### src/rtl/dzcpu_useq_pkg.sv
// dzcpu_useq_pkg: shared uop layout, next-field codes and sequencer state encodings
package dzcpu_useq_pkg;
    localparam int UPC_W = 8;
    localparam int UOP_W = 13;
    localparam int DEF_MAX_FLOW_LEN = 32;

    localparam int NXT_HI = 12;
    localparam int NXT_LO = 9;
    localparam int OP_HI = 8;
    localparam int OP_LO = 4;
    localparam int OPR_HI = 3;
    localparam int OPR_LO = 0;

    localparam logic [3:0] NX_OP = 4'd0;
    localparam logic [3:0] NX_INC = 4'd1;
    localparam logic [3:0] NX_EOF = 4'd2;
    localparam logic [3:0] NX_INC_EOF = 4'd3;
    localparam logic [3:0] NX_EOF_FU = 4'd4;
    localparam logic [3:0] NX_INC_EOF_FU = 4'd5;
    localparam logic [3:0] NX_INC_EOF_Z = 4'd6;
    localparam logic [3:0] NX_INC_EOF_NZ = 4'd7;
    localparam logic [3:0] NX_JCB = 4'd8;
    localparam logic [3:0] NX_UPDATE_FLAGS = 4'd9;
    localparam logic [3:0] NX_NOP = 4'd10;

    typedef enum logic [1:0] {
        S_FETCH = 2'd0,
        S_DECODE = 2'd1,
        S_EXEC = 2'd2,
        S_CBDEC = 2'd3
    } state_t;

    typedef struct packed {
        logic pc_inc;
        logic flag_upd;
        logic eof;
        logic advance;
        logic jcb;
        logic suppress;
        logic reserved;
    } nxt_ctl_t;
endpackage

### src/rtl/dzcpu_useq_if.sv
// dzcpu_useq_if: opcode fetch, LUT/ROM lookup and datapath issue signals of the sequencer
interface dzcpu_useq_if;
    import dzcpu_useq_pkg::*;
    logic [7:0] iMop;
    logic iMopValid;
    logic [7:0] oMop;
    logic [UPC_W-1:0] iFlowIdx;
    logic [UPC_W-1:0] iCbFlowIdx;
    logic [UPC_W-1:0] oUopAddr;
    logic [UOP_W-1:0] iUop;
    logic iStall;
    logic iFlagZ;
    logic iIntReq;
    logic [UPC_W-1:0] iIntFlowIdx;
    logic oIntAck;
    logic oExecValid;
    logic [4:0] oExecOp;
    logic [3:0] oExecOperand;
    logic oPcInc;
    logic oFlagUpdate;
    logic oEof;
    logic oCbMode;
    logic oBusy;
    logic oUcodeErr;

    modport master (
        input iMop, iMopValid, iFlowIdx, iCbFlowIdx, iUop, iStall, iFlagZ, iIntReq, iIntFlowIdx,
        output oMop, oUopAddr, oIntAck, oExecValid, oExecOp, oExecOperand, oPcInc, oFlagUpdate,
        output oEof, oCbMode, oBusy, oUcodeErr
    );

    modport slave (
        output iMop, iMopValid, iFlowIdx, iCbFlowIdx, iUop, iStall, iFlagZ, iIntReq, iIntFlowIdx,
        input oMop, oUopAddr, oIntAck, oExecValid, oExecOp, oExecOperand, oPcInc, oFlagUpdate,
        input oEof, oCbMode, oBusy, oUcodeErr
    );
endinterface

### src/rtl/dzcpu_useq_nxtdec.sv
// dzcpu_useq_nxtdec: decodes a uop next-field (plus Z flag) into sequencer controls
module dzcpu_useq_nxtdec
    import dzcpu_useq_pkg::*;
(
    input  logic [3:0] nxt,
    input  logic       flag_z,
    output nxt_ctl_t   ctl
);
    logic taken;

    always_comb begin
        ctl = '0;
        taken = (nxt == NX_INC_EOF_Z) ? flag_z : !flag_z;
        case (nxt)
            NX_OP, NX_NOP: ctl.advance = 1'b1;
            NX_INC: begin
                ctl.pc_inc = 1'b1;
                ctl.advance = 1'b1;
            end
            NX_UPDATE_FLAGS: begin
                ctl.flag_upd = 1'b1;
                ctl.advance = 1'b1;
            end
            NX_EOF: ctl.eof = 1'b1;
            NX_INC_EOF: begin
                ctl.pc_inc = 1'b1;
                ctl.eof = 1'b1;
            end
            NX_EOF_FU: begin
                ctl.eof = 1'b1;
                ctl.flag_upd = 1'b1;
            end
            NX_INC_EOF_FU: begin
                ctl.pc_inc = 1'b1;
                ctl.eof = 1'b1;
                ctl.flag_upd = 1'b1;
            end
            // conditional exit: a taken branch ends the flow without issuing the uop
            NX_INC_EOF_Z, NX_INC_EOF_NZ: begin
                ctl.pc_inc = 1'b1;
                ctl.eof = taken;
                ctl.suppress = taken;
                ctl.advance = !taken;
            end
            NX_JCB: begin
                ctl.pc_inc = 1'b1;
                ctl.jcb = 1'b1;
                ctl.suppress = 1'b1;
            end
            default: begin
                ctl.reserved = 1'b1;
                ctl.advance = 1'b1;
            end
        endcase
    end
endmodule

### src/rtl/dzcpu_useq.sv
// dzcpu_useq: microcode sequencer walking the uop ROM from LUT-selected flow starts
module dzcpu_useq
    import dzcpu_useq_pkg::*;
#(
    parameter int MAX_FLOW_LEN = DEF_MAX_FLOW_LEN
) (
    input logic iClock,
    input logic iReset,
    dzcpu_useq_if.master bus
);
    localparam int CNT_W = $clog2(MAX_FLOW_LEN);

    state_t state, state_nx;
    logic [UPC_W-1:0] upc;
    logic [7:0] rmop;
    logic [CNT_W-1:0] cnt;
    logic err, cb;
    nxt_ctl_t ctl;
    logic run, runaway, last, valid;

    dzcpu_useq_nxtdec u_nxtdec (
        .nxt(bus.iUop[NXT_HI:NXT_LO]),
        .flag_z(bus.iFlagZ),
        .ctl(ctl)
    );

    assign run = state == S_EXEC && !bus.iStall;
    assign runaway = run && !ctl.eof && cnt == CNT_W'(MAX_FLOW_LEN - 1);
    assign last = run && (ctl.eof || runaway);
    assign valid = run && !ctl.suppress;

    always_ff @(posedge iClock)
        state <= iReset ? S_FETCH : state_nx;

    always_comb begin
        state_nx = state;
        case (state)
            S_FETCH: state_nx = bus.iIntReq ? S_EXEC : bus.iMopValid ? S_DECODE : S_FETCH;
            S_DECODE, S_CBDEC: state_nx = S_EXEC;
            default: state_nx = !run ? S_EXEC : last ? S_FETCH : ctl.jcb ? S_CBDEC : S_EXEC;
        endcase
    end

    always_ff @(posedge iClock) begin
        if (iReset) begin
            upc <= '0;
            rmop <= '0;
            cnt <= '0;
            err <= 1'b0;
            cb <= 1'b0;
        end else begin
            if (state == S_FETCH && bus.iIntReq)
                upc <= bus.iIntFlowIdx;
            else if (state == S_DECODE)
                upc <= bus.iFlowIdx;
            else if (state == S_CBDEC)
                upc <= bus.iCbFlowIdx;
            else if (run && ctl.advance && !runaway)
                upc <= upc + 1'b1;
            // second CB byte is on iMop while the JCB uop executes
            if ((state == S_FETCH && !bus.iIntReq && bus.iMopValid) || (run && ctl.jcb && !runaway))
                rmop <= bus.iMop;
            if (state == S_FETCH || state == S_DECODE)
                cnt <= '0;
            else if (run)
                cnt <= cnt + 1'b1;
            if (runaway || (run && ctl.reserved))
                err <= 1'b1;
            if (last)
                cb <= 1'b0;
            else if (run && ctl.jcb)
                cb <= 1'b1;
        end
    end

    always_comb begin
        bus.oIntAck = state == S_FETCH && bus.iIntReq;
        bus.oBusy = state != S_FETCH;
        bus.oExecValid = valid;
        bus.oExecOp = valid ? bus.iUop[OP_HI:OP_LO] : '0;
        bus.oExecOperand = valid ? bus.iUop[OPR_HI:OPR_LO] : '0;
        bus.oPcInc = run && ctl.pc_inc;
        bus.oFlagUpdate = run && ctl.flag_upd;
        bus.oEof = last;
        bus.oCbMode = cb;
        bus.oUcodeErr = err;
        bus.oMop = rmop;
        bus.oUopAddr = upc;
    end
endmodule
### src/flat_wrapper.sv
// flat-port wrapper written by rule: the top's interface ports become plain ports
module dzcpu_useq_flat import dzcpu_useq_pkg::*;
#(
    parameter int MAX_FLOW_LEN = DEF_MAX_FLOW_LEN
)
  (iClock, iReset, bus_iMop, bus_iMopValid, bus_iFlowIdx, bus_iCbFlowIdx, bus_iUop, bus_iStall, bus_iFlagZ, bus_iIntReq, bus_iIntFlowIdx, bus_oMop, bus_oUopAddr, bus_oIntAck, bus_oExecValid, bus_oExecOp, bus_oExecOperand, bus_oPcInc, bus_oFlagUpdate, bus_oEof, bus_oCbMode, bus_oBusy, bus_oUcodeErr);
  dzcpu_useq_if bus_i ();
  input logic iClock;
  input logic iReset;
  input wire logic [$bits(bus_i.iMop)-1:0] bus_iMop;
  input wire logic [$bits(bus_i.iMopValid)-1:0] bus_iMopValid;
  input wire logic [$bits(bus_i.iFlowIdx)-1:0] bus_iFlowIdx;
  input wire logic [$bits(bus_i.iCbFlowIdx)-1:0] bus_iCbFlowIdx;
  input wire logic [$bits(bus_i.iUop)-1:0] bus_iUop;
  input wire logic [$bits(bus_i.iStall)-1:0] bus_iStall;
  input wire logic [$bits(bus_i.iFlagZ)-1:0] bus_iFlagZ;
  input wire logic [$bits(bus_i.iIntReq)-1:0] bus_iIntReq;
  input wire logic [$bits(bus_i.iIntFlowIdx)-1:0] bus_iIntFlowIdx;
  output wire logic [$bits(bus_i.oMop)-1:0] bus_oMop;
  output wire logic [$bits(bus_i.oUopAddr)-1:0] bus_oUopAddr;
  output wire logic [$bits(bus_i.oIntAck)-1:0] bus_oIntAck;
  output wire logic [$bits(bus_i.oExecValid)-1:0] bus_oExecValid;
  output wire logic [$bits(bus_i.oExecOp)-1:0] bus_oExecOp;
  output wire logic [$bits(bus_i.oExecOperand)-1:0] bus_oExecOperand;
  output wire logic [$bits(bus_i.oPcInc)-1:0] bus_oPcInc;
  output wire logic [$bits(bus_i.oFlagUpdate)-1:0] bus_oFlagUpdate;
  output wire logic [$bits(bus_i.oEof)-1:0] bus_oEof;
  output wire logic [$bits(bus_i.oCbMode)-1:0] bus_oCbMode;
  output wire logic [$bits(bus_i.oBusy)-1:0] bus_oBusy;
  output wire logic [$bits(bus_i.oUcodeErr)-1:0] bus_oUcodeErr;
  assign bus_i.iMop = bus_iMop;
  assign bus_i.iMopValid = bus_iMopValid;
  assign bus_i.iFlowIdx = bus_iFlowIdx;
  assign bus_i.iCbFlowIdx = bus_iCbFlowIdx;
  assign bus_i.iUop = bus_iUop;
  assign bus_i.iStall = bus_iStall;
  assign bus_i.iFlagZ = bus_iFlagZ;
  assign bus_i.iIntReq = bus_iIntReq;
  assign bus_i.iIntFlowIdx = bus_iIntFlowIdx;
  assign bus_oMop = bus_i.oMop;
  assign bus_oUopAddr = bus_i.oUopAddr;
  assign bus_oIntAck = bus_i.oIntAck;
  assign bus_oExecValid = bus_i.oExecValid;
  assign bus_oExecOp = bus_i.oExecOp;
  assign bus_oExecOperand = bus_i.oExecOperand;
  assign bus_oPcInc = bus_i.oPcInc;
  assign bus_oFlagUpdate = bus_i.oFlagUpdate;
  assign bus_oEof = bus_i.oEof;
  assign bus_oCbMode = bus_i.oCbMode;
  assign bus_oBusy = bus_i.oBusy;
  assign bus_oUcodeErr = bus_i.oUcodeErr;
  dzcpu_useq #(.MAX_FLOW_LEN(MAX_FLOW_LEN)) u_core (.iClock(iClock), .iReset(iReset), .bus(bus_i));
endmodule
### config.mk
export PLATFORM = ihp-sg13g2
export DESIGN_NAME = dzcpu_useq_flat
export DESIGN_NICKNAME = d
export VERILOG_FILES = /design/src/rtl/dzcpu_useq_pkg.sv /design/src/rtl/dzcpu_useq_if.sv /design/src/rtl/dzcpu_useq_nxtdec.sv /design/src/rtl/dzcpu_useq.sv /design/src/flat_wrapper.sv
export SDC_FILE = /design/constraint.sdc
export NUM_CORES = 1
export LEC_CHECK = 0
export BUFFER_PORTS_ARGS = -buffer_cell sg13g2_buf_2
export CORE_MARGIN = 20
export CORE_UTILIZATION = 51
export CTS_BUF_LIST = sg13g2_buf_4
export CTS_CLUSTER_DIAMETER = 50
export DETAILED_ROUTE_END_ITERATION = 6
export HOLD_SLACK_MARGIN = 0.08
export MAX_ROUTING_LAYER = Metal4
export PLACE_DENSITY = 0.84
export SYNTH_ARGS = -nofsm -noshare
export SYNTH_HDL_FRONTEND = slang
export SYNTH_HIERARCHICAL = 1
export SYNTH_SLANG_ARGS = --single-unit
### constraint.sdc
create_clock -name iClock -period 1.8 [get_ports iClock]
set_input_delay 0.45 -clock iClock [delete_from_list [all_inputs] [get_ports iClock]]
set_output_delay 0.45 -clock iClock [all_outputs]
set_load 0.005 [all_outputs]
==> results_dict.tcl, run 1 <==
set metrics [dict create \
    drv_slew 0 \
    rsz0062_at_grt "no" \
    synth_top_area_frac 0.393 \
    cts_tree "built" \
    grtUsagemetal4 0 \
    grt_util_metal2 0.208 \
    cp.required_ns 1.35 \
    drv_fanout 0 \
    post-dp-hpwl_um 6620 \
    wl_metal3_um 3230 \
    final.min_clock_period_ns 1.68 \
    taps 0 \
    grt_use_metal3 0.112 \
    cts.path.max_buffers 2 \
    drt_iter0_drc 134 \
    place.gp.congestion 0.662 \
    clock_latency_ns 0.19 \
    reg2reg_slack_ns 0.48 \
    wl_metal4_um 292 \
    htreeDepth 2 \
    worstSetupStartpointType "input pin" \
    cts_made_buffers 5 \
    critPathCaptureType "output pin" \
    busiest_layer "Metal2" \
    finalCoreUtilization 0.737 \
    synth_top_cells_by_count "dfrbpq_1, a21oi_1, and2_1, nor2b_1, nor2_1" \
    cp_cell_sequence "buf_2, xor2_1, nand2b_1, o21ai_1, nor2b_1, buf_2, and2_1, buf_2" \
    criticalPathCategory "input pin to output pin" \
    finalCritPeriodShare 0.936 \
    skew_ns 0.00705 \
    critPathMaxFanout 8 \
    ys_ff_latch 25 \
    viasPerCell 5.54 \
    fin_tns_setup_ns 0 \
    numPortBuffers 83 \
    slowest_delay_ns 0.14 \
    drc 0 \
    synth_warnings 5 \
    area_growth_pct 32.0 \
    overflow 0 \
    antenna_left 0 \
    layout.nets 382 \
    synth-seq-area-share 0.393 \
    syn_inst 212 \
    hp-class "register to register" \
    track_usage 0.107 \
    setup_violations 0 \
    final-hold-violation-count 0 \
    vias 1839 \
    p_per_area_nw_per_um2 307 \
    syn_area_um2 3120 \
    io_pins 84 \
    start_util 0.558 \
    hold_slack_ns 0.303 \
    crit_slowest_cell "buf_2" \
    die_x_um 118 \
    cpMostUsedCell "buf_2" \
    synth_top_area_cell "dfrbpq_1" \
    drv_cap 0 \
    worst_slew_pin_slew_ns 0.293 \
    synth_flop_cell "dfrbpq_1" \
    avgSynthCellArea_um2 14.7 \
    clock_sinks 25 \
    status "complete, no violations" \
    crit_arrival_ns 1.23 \
    first_pass_iters 4 \
    fill_cells 298 \
    drt-wirelength-per-cell_um 23.9 \
    core-area_um2 5580 \
    synth.area.top_cells "dfrbpq_1, a21oi_1, and2_1" \
    max_slew_margin 0.883 \
    synth_most_common_cell "dfrbpq_1" \
    fmax_mhz 593 \
    layout.cells.non_filler 332 \
    die_h_um 118 \
    drive_above_1_share 0.286 \
    rows 19 \
    metal2_length_um 4400 \
    diodes 0 \
    drt_wl_total_um 7920 \
    power.leakage_nw 109 \
    grt_max_degree 9 \
    grt_first_pass_wirelength_um 12200 \
    die_area_um2 14000 \
    root_buffer "buf_4" \
    grt_pass1_vias 1864 \
    clkTransAtPathRegs_ns 0.05 \
    dp_cells 324 \
    antenna_found_initial 0 \
    vdd_ir_drop_max_mv 3.83 \
    synthDistinctLibCells 34 \
]
final timing paths:
| path | start | endpoint | cells after the start |
|---|---|---|---|
| max reg2reg | u_core/state[1] | u_core/cnt[4] | 7 |
| min reg2reg | u_core/bus.oUcodeErr | u_core/bus.oUcodeErr | 2 |
| max | bus_iUop[9] | bus_oExecOperand[3] | 8 |
| min | u_core/bus.oUcodeErr | u_core/bus.oUcodeErr | 2 |
metrics by stage:
step / area (um2) / worst slack, ns / total power, mW
after floorplan: 3290 / 0.337 / 0.940
after global placement: 4020 / 0.0788 / 1.03
after detailed placement: 4020 / 0.0547 / 1.03
after CTS: 4110 / 0.0867 / 1.27
after global routing: 4120 / 0.0156 / 1.32
final: 4120 / 0.115 / 1.26
registers in the layout, indices dropped and copies added (netlist names):
name,flops
u_core/bus.oMop,8
u_core/state,2
u_core/bus.oCbMode,1
u_core/bus.oUcodeErr,1
u_core/cnt,5
u_core/bus.oUopAddr,8
layer usage:
layer | up-vias | part of all wire
Metal5 | - | 0
Metal4 | 0 | 0.037
Metal3 | 56 | 0.41
Metal2 | 811 | 0.56
Metal1 | 972 | -
cells in the final DEF (no fill, tap or decap):
cell type	synthesis	layout
a21o_1	1	1
a21oi_1	21	21
a21oi_2	1	1
a221oi_1	5	5
a22oi_1	7	7
and2_1	16	16
and3_1	2	2
and4_1	3	3
buf_1	5	14
buf_2	3	85
buf_4	2	5
dfrbpq_1	25	25
inv_1	9	12
inv_8	1	1
mux2_1	8	8
nand2_1	11	11
nand2_2	1	1
nand2b_1	4	4
nand3_1	11	11
nand3b_1	6	6
nand4_1	3	3
nor2_1	15	15
nor2b_1	16	16
nor3_1	5	5
nor3_2	1	1
nor4_1	2	2
o21ai_1	12	12
or2_1	5	5
or3_1	2	2
or3_2	1	1
tiehi	1	25
xnor2_1	1	1
xor2_1	5	5
power by group:
group          switching, mW  internal, mW  total [mW]
registers             0.0177         0.783       0.801
clock network          0.131         0.108       0.239
logic                  0.110         0.113       0.223
area by class of cell:
cell class | instances | area [um2] | area share
Multi-Input combinational cell | 165 | 1680 | 0.408
Sequential cell | 25 | 1220 | 0.298
Timing Repair Buffer | 99 | 873 | 0.212
Tie cell | 25 | 181 | 0.0441
Clock buffer | 5 | 72.6 | 0.0176
Inverter | 10 | 67.1 | 0.0163
Clock inverter | 3 | 16.3 | 0.00397
timing repair:
item | 4_1_cts | 5_1_grt
endpoints found under the setup margin | 0 | 7
gates resized for setup | 0 | 1
setup buffers | 0 | 0
hold buffers | 0 | 0
cells by family (layout without fill, tap and decap cells):
logic type / after synthesis / in the layout / synth area share
simple gates: 104 / 104 / 0.312
compound gates: 47 / 47 / 0.152
flops: 25 / 25 / 0.393
buf+inv: 21 / 117 / 0.0658
mux: 8 / 8 / 0.0466
xor+xnor: 6 / 6 / 0.0279
other cells: 1 / 25 / 0.00233
critical path, delay by kind of cell:
| kind | cells | cell delay [ns] |
|---|---|---|
| and+or+nand+nor | 3 | 0.29 |
| buffers and inverters | 3 | 0.31 |
| AOI/OAI and AO/OA | 1 | 0.06 |
| xor gates and xnor gates | 1 | 0.13 |
(Power assumes the default switching activity.)
==> inputs of run 2 (changes only) <==
--- a/config.mk
+++ b/config.mk
@@ -13,8 +13,7 @@
 export DETAILED_ROUTE_END_ITERATION = 6
 export HOLD_SLACK_MARGIN = 0.08
 export MAX_ROUTING_LAYER = Metal4
-export PLACE_DENSITY = 0.84
+export PLACE_DENSITY = 0.83
 export SYNTH_ARGS = -nofsm -noshare
 export SYNTH_HDL_FRONTEND = slang
-export SYNTH_HIERARCHICAL = 1
 export SYNTH_SLANG_ARGS = --single-unit
==> constraint.sdc (replaced) <==
create_clock -name iClock -period 1.8 [get_ports iClock]
set_input_delay 0.45 -clock iClock [delete_from_list [all_inputs] [get_ports iClock]]
set_output_delay 0.45 -clock iClock [all_outputs]
set_load 0.01 [all_outputs]
==> run 2 against run 1 <==
Compared with the run above: critical path type unchanged; combinational power grew 5%; sequential power is essentially flat; synthesized area grew 2.8%.
==> results_dict.tcl, run 2 <==
set metrics [dict create \
    status "complete, no violations" \
    antenna_left 0 \
    setup_violations 0 \
    cts_setup_buffers 0 \
    grt_first_pass_wirelength_um 12700 \
    netSwitchingPower_uw 261 \
    clock_sinks 25 \
    hold_buffers 0 \
    grt_max_degree 9 \
    synth_top_area_frac 0.382 \
    grt_use_metal3 0.102 \
    finalCritPeriodShare 0.929 \
    grtUsagemetal4 0.00238 \
    synth_top_cells_by_count "dfrbpq_1, nor2b_1, a21oi_1" \
    drv_cap 0 \
    cp.required_ns 1.35 \
    core-area_um2 5950 \
    diodes 0 \
    final_cell_mix "buf_2, nor2b_1, dfrbpq_1, tiehi, a21oi_1" \
    internal-power_mw 1.01 \
    taps 0 \
    criticalPathCategory "input pin to output pin" \
    rows 20 \
    die_area_um2 14200 \
    drt-wirelength-per-cell_um 23.7 \
    io_pins 84 \
    numPortBuffers 83 \
    drt_iter0_drc 136 \
    p_comb_frac 0.185 \
    drc 0 \
    crit_slowest_cell "buf_1" \
    max_slew_margin 0.893 \
    synth_warnings 1 \
    avgSynthCellArea_um2 14.4 \
    dp_slack_ns 0.125 \
    die_h_um 119 \
    die_x_um 119 \
    cts_tree "built" \
    synth-seq-area-share 0.382 \
    root_buffer "buf_4" \
    cpLargestDelayFamily "simple AND/OR/NAND/NOR gates" \
    clock_latency_ns 0.20 \
    power.leakage_nw 127 \
    final.min_clock_period_ns 1.67 \
    vias 1894 \
    drt_wl_total_um 8150 \
    ys_ff_latch 25 \
    slowest_delay_ns 0.16 \
    first_pass_iters 4 \
    cp_num_buf_inv 3 \
    p_per_area_nw_per_um2 298 \
    rsz0062_at_grt "no" \
    layout.nets 394 \
    drv_slew 0 \
    hp-class "register to register" \
    busiest_layer "Metal2" \
    synth_top_area_cell "dfrbpq_1" \
    syn_inst 223 \
    cts.path.max_buffers 2 \
    start_util 0.538 \
    p_clk_frac 0.184 \
    overflow 0 \
    area_growth_pct 33.1 \
    synthDistinctLibCells 32 \
    final-hold-violation-count 0 \
    cts_made_buffers 5 \
    synth_flop_cell "dfrbpq_1" \
    grt_pass1_vias 1964 \
    drv_fanout 0 \
    cpMostUsedCell "buf_2" \
    critPathCaptureType "output pin" \
    fill_cells 300 \
    grt_util_metal2 0.239 \
    vdd_ir_drop_max_mv 3.88 \
    final_common_cell "buf_2" \
    fmax_mhz 598 \
    worst_slew_pin_slew_ns 0.269 \
    viasPerCell 5.51 \
    synth.area.top_cells "dfrbpq_1, nor2b_1, mux2_1" \
    drive_above_1_share 0.285 \
    critPathMaxFanout 8 \
    clkTransAtPathRegs_ns 0.04 \
    post-dp-hpwl_um 6840 \
    crit_arrival_ns 1.22 \
    fin_tns_setup_ns 0 \
    htreeDepth 2 \
    worst_slack_ns 0.129 \
    antenna_found_initial 0 \
    cts.repair.resized 0 \
    cp_cell_sequence "buf_2, nor2_2, nand2_2, nor3_2, buf_1, and2_1, buf_2" \
    place.gp.congestion 0.660 \
    hold_slack_ns 0.321 \
    p_seq_frac 0.631 \
    switching_share 0.206 \
    track_usage 0.113 \
    worstSetupStartpointType "input pin" \
    skew_ns 0.00924 \
    syn_area_um2 3200 \
]
==> run 2: cell types whose count changed after synthesis, sizes merged, moves of 3 or more <==
cell	before	now
nand3b	6	0
or3	3	0
nor2	15	18
mux2	8	11
nand2b	4	16
nor2b	16	25
nand3	11	4
nor4	2	11
or2	5	2
inv	10	5
==> run 2: area by class of cell <==
type / count / area (um2) / area share
multi-input cells: 181 / 1860 / 0.436
flip-flops and latches: 25 / 1220 / 0.287
repair buffers: 100 / 880 / 0.206
tie cells: 25 / 181 / 0.0425
clock buffers: 5 / 72.6 / 0.0170
inverters: 5 / 29.0 / 0.00681
clock inverters: 3 / 16.3 / 0.00383
==> run 2: worst register-to-register path: stages (launching register included) <==
cell and delay [ns]:
dfrbpq_1 0.20, buf_1 0.14, buf_1 0.17, nor2b_1 0.23, a22oi_1 0.10, o21ai_1 0.17
nor4_1 0.10, nor4_1 0.15
==> run 2: path summary, 6_finish.rpt <==
check | startpoint | to | slack (ns) | depth (start not counted)
worst max-delay path | bus_iStall | bus_oExecOperand[2] | 0.13 | 7
worst min register to register | u_core.bus.oCbMode | u_core.bus.oCbMode | 0.32 | 2
worst max register to register | u_core.state[0] | u_core.bus.oUopAddr[5] | 0.40 | 7
worst min-delay path | u_core.bus.oCbMode | u_core.bus.oCbMode | 0.32 | 2
==> run 2: kinds of logic (layout without fill, tap and decap cells) <==
logic type / after synthesis / in the layout / share of synthesized area
muxes: 11 / 11 / 0.0623
buffers and inverters: 16 / 113 / 0.0345
other: 1 / 25 / 0.00227
AOI/OAI and AO/OA: 45 / 45 / 0.142
xor gates and xnor gates: 6 / 6 / 0.0272
DFF: 25 / 25 / 0.382
and+or+nand+nor: 119 / 119 / 0.349
==> run 2: power by group through the flow <==
stage               sequential (mW)  combinational [mW]  clock [mW]
global route                  0.804               0.260       0.261
detailed placement            0.813               0.234           0
finish                        0.802               0.235       0.233
floorplan                     0.814               0.128           0
global placement              0.812               0.229           0
CTS                           0.802               0.235       0.242
==> run 2: per-stage QoR <==
stage / instances / power (mW) / utilization / instance area, um2
after floorplan: 247 / 0.942 / - / 3380
after global placement: 336 / 1.04 / 0.702 / 4180
after detailed placement: 336 / 1.05 / 0.702 / 4180
after CTS: 344 / 1.28 / 0.717 / 4270
after global routing: 344 / 1.32 / 0.717 / 4270
final: 344 / 1.27 / 0.717 / 4270
==> run 2: per-layer routing <==
layer,part of all wire,up-vias,wire length [um]
Metal2,0.61,824,4970
Metal4,0.036,0,296
Metal3,0.35,53,2880
Metal1,-,1017,-
Metal5,0,-,0
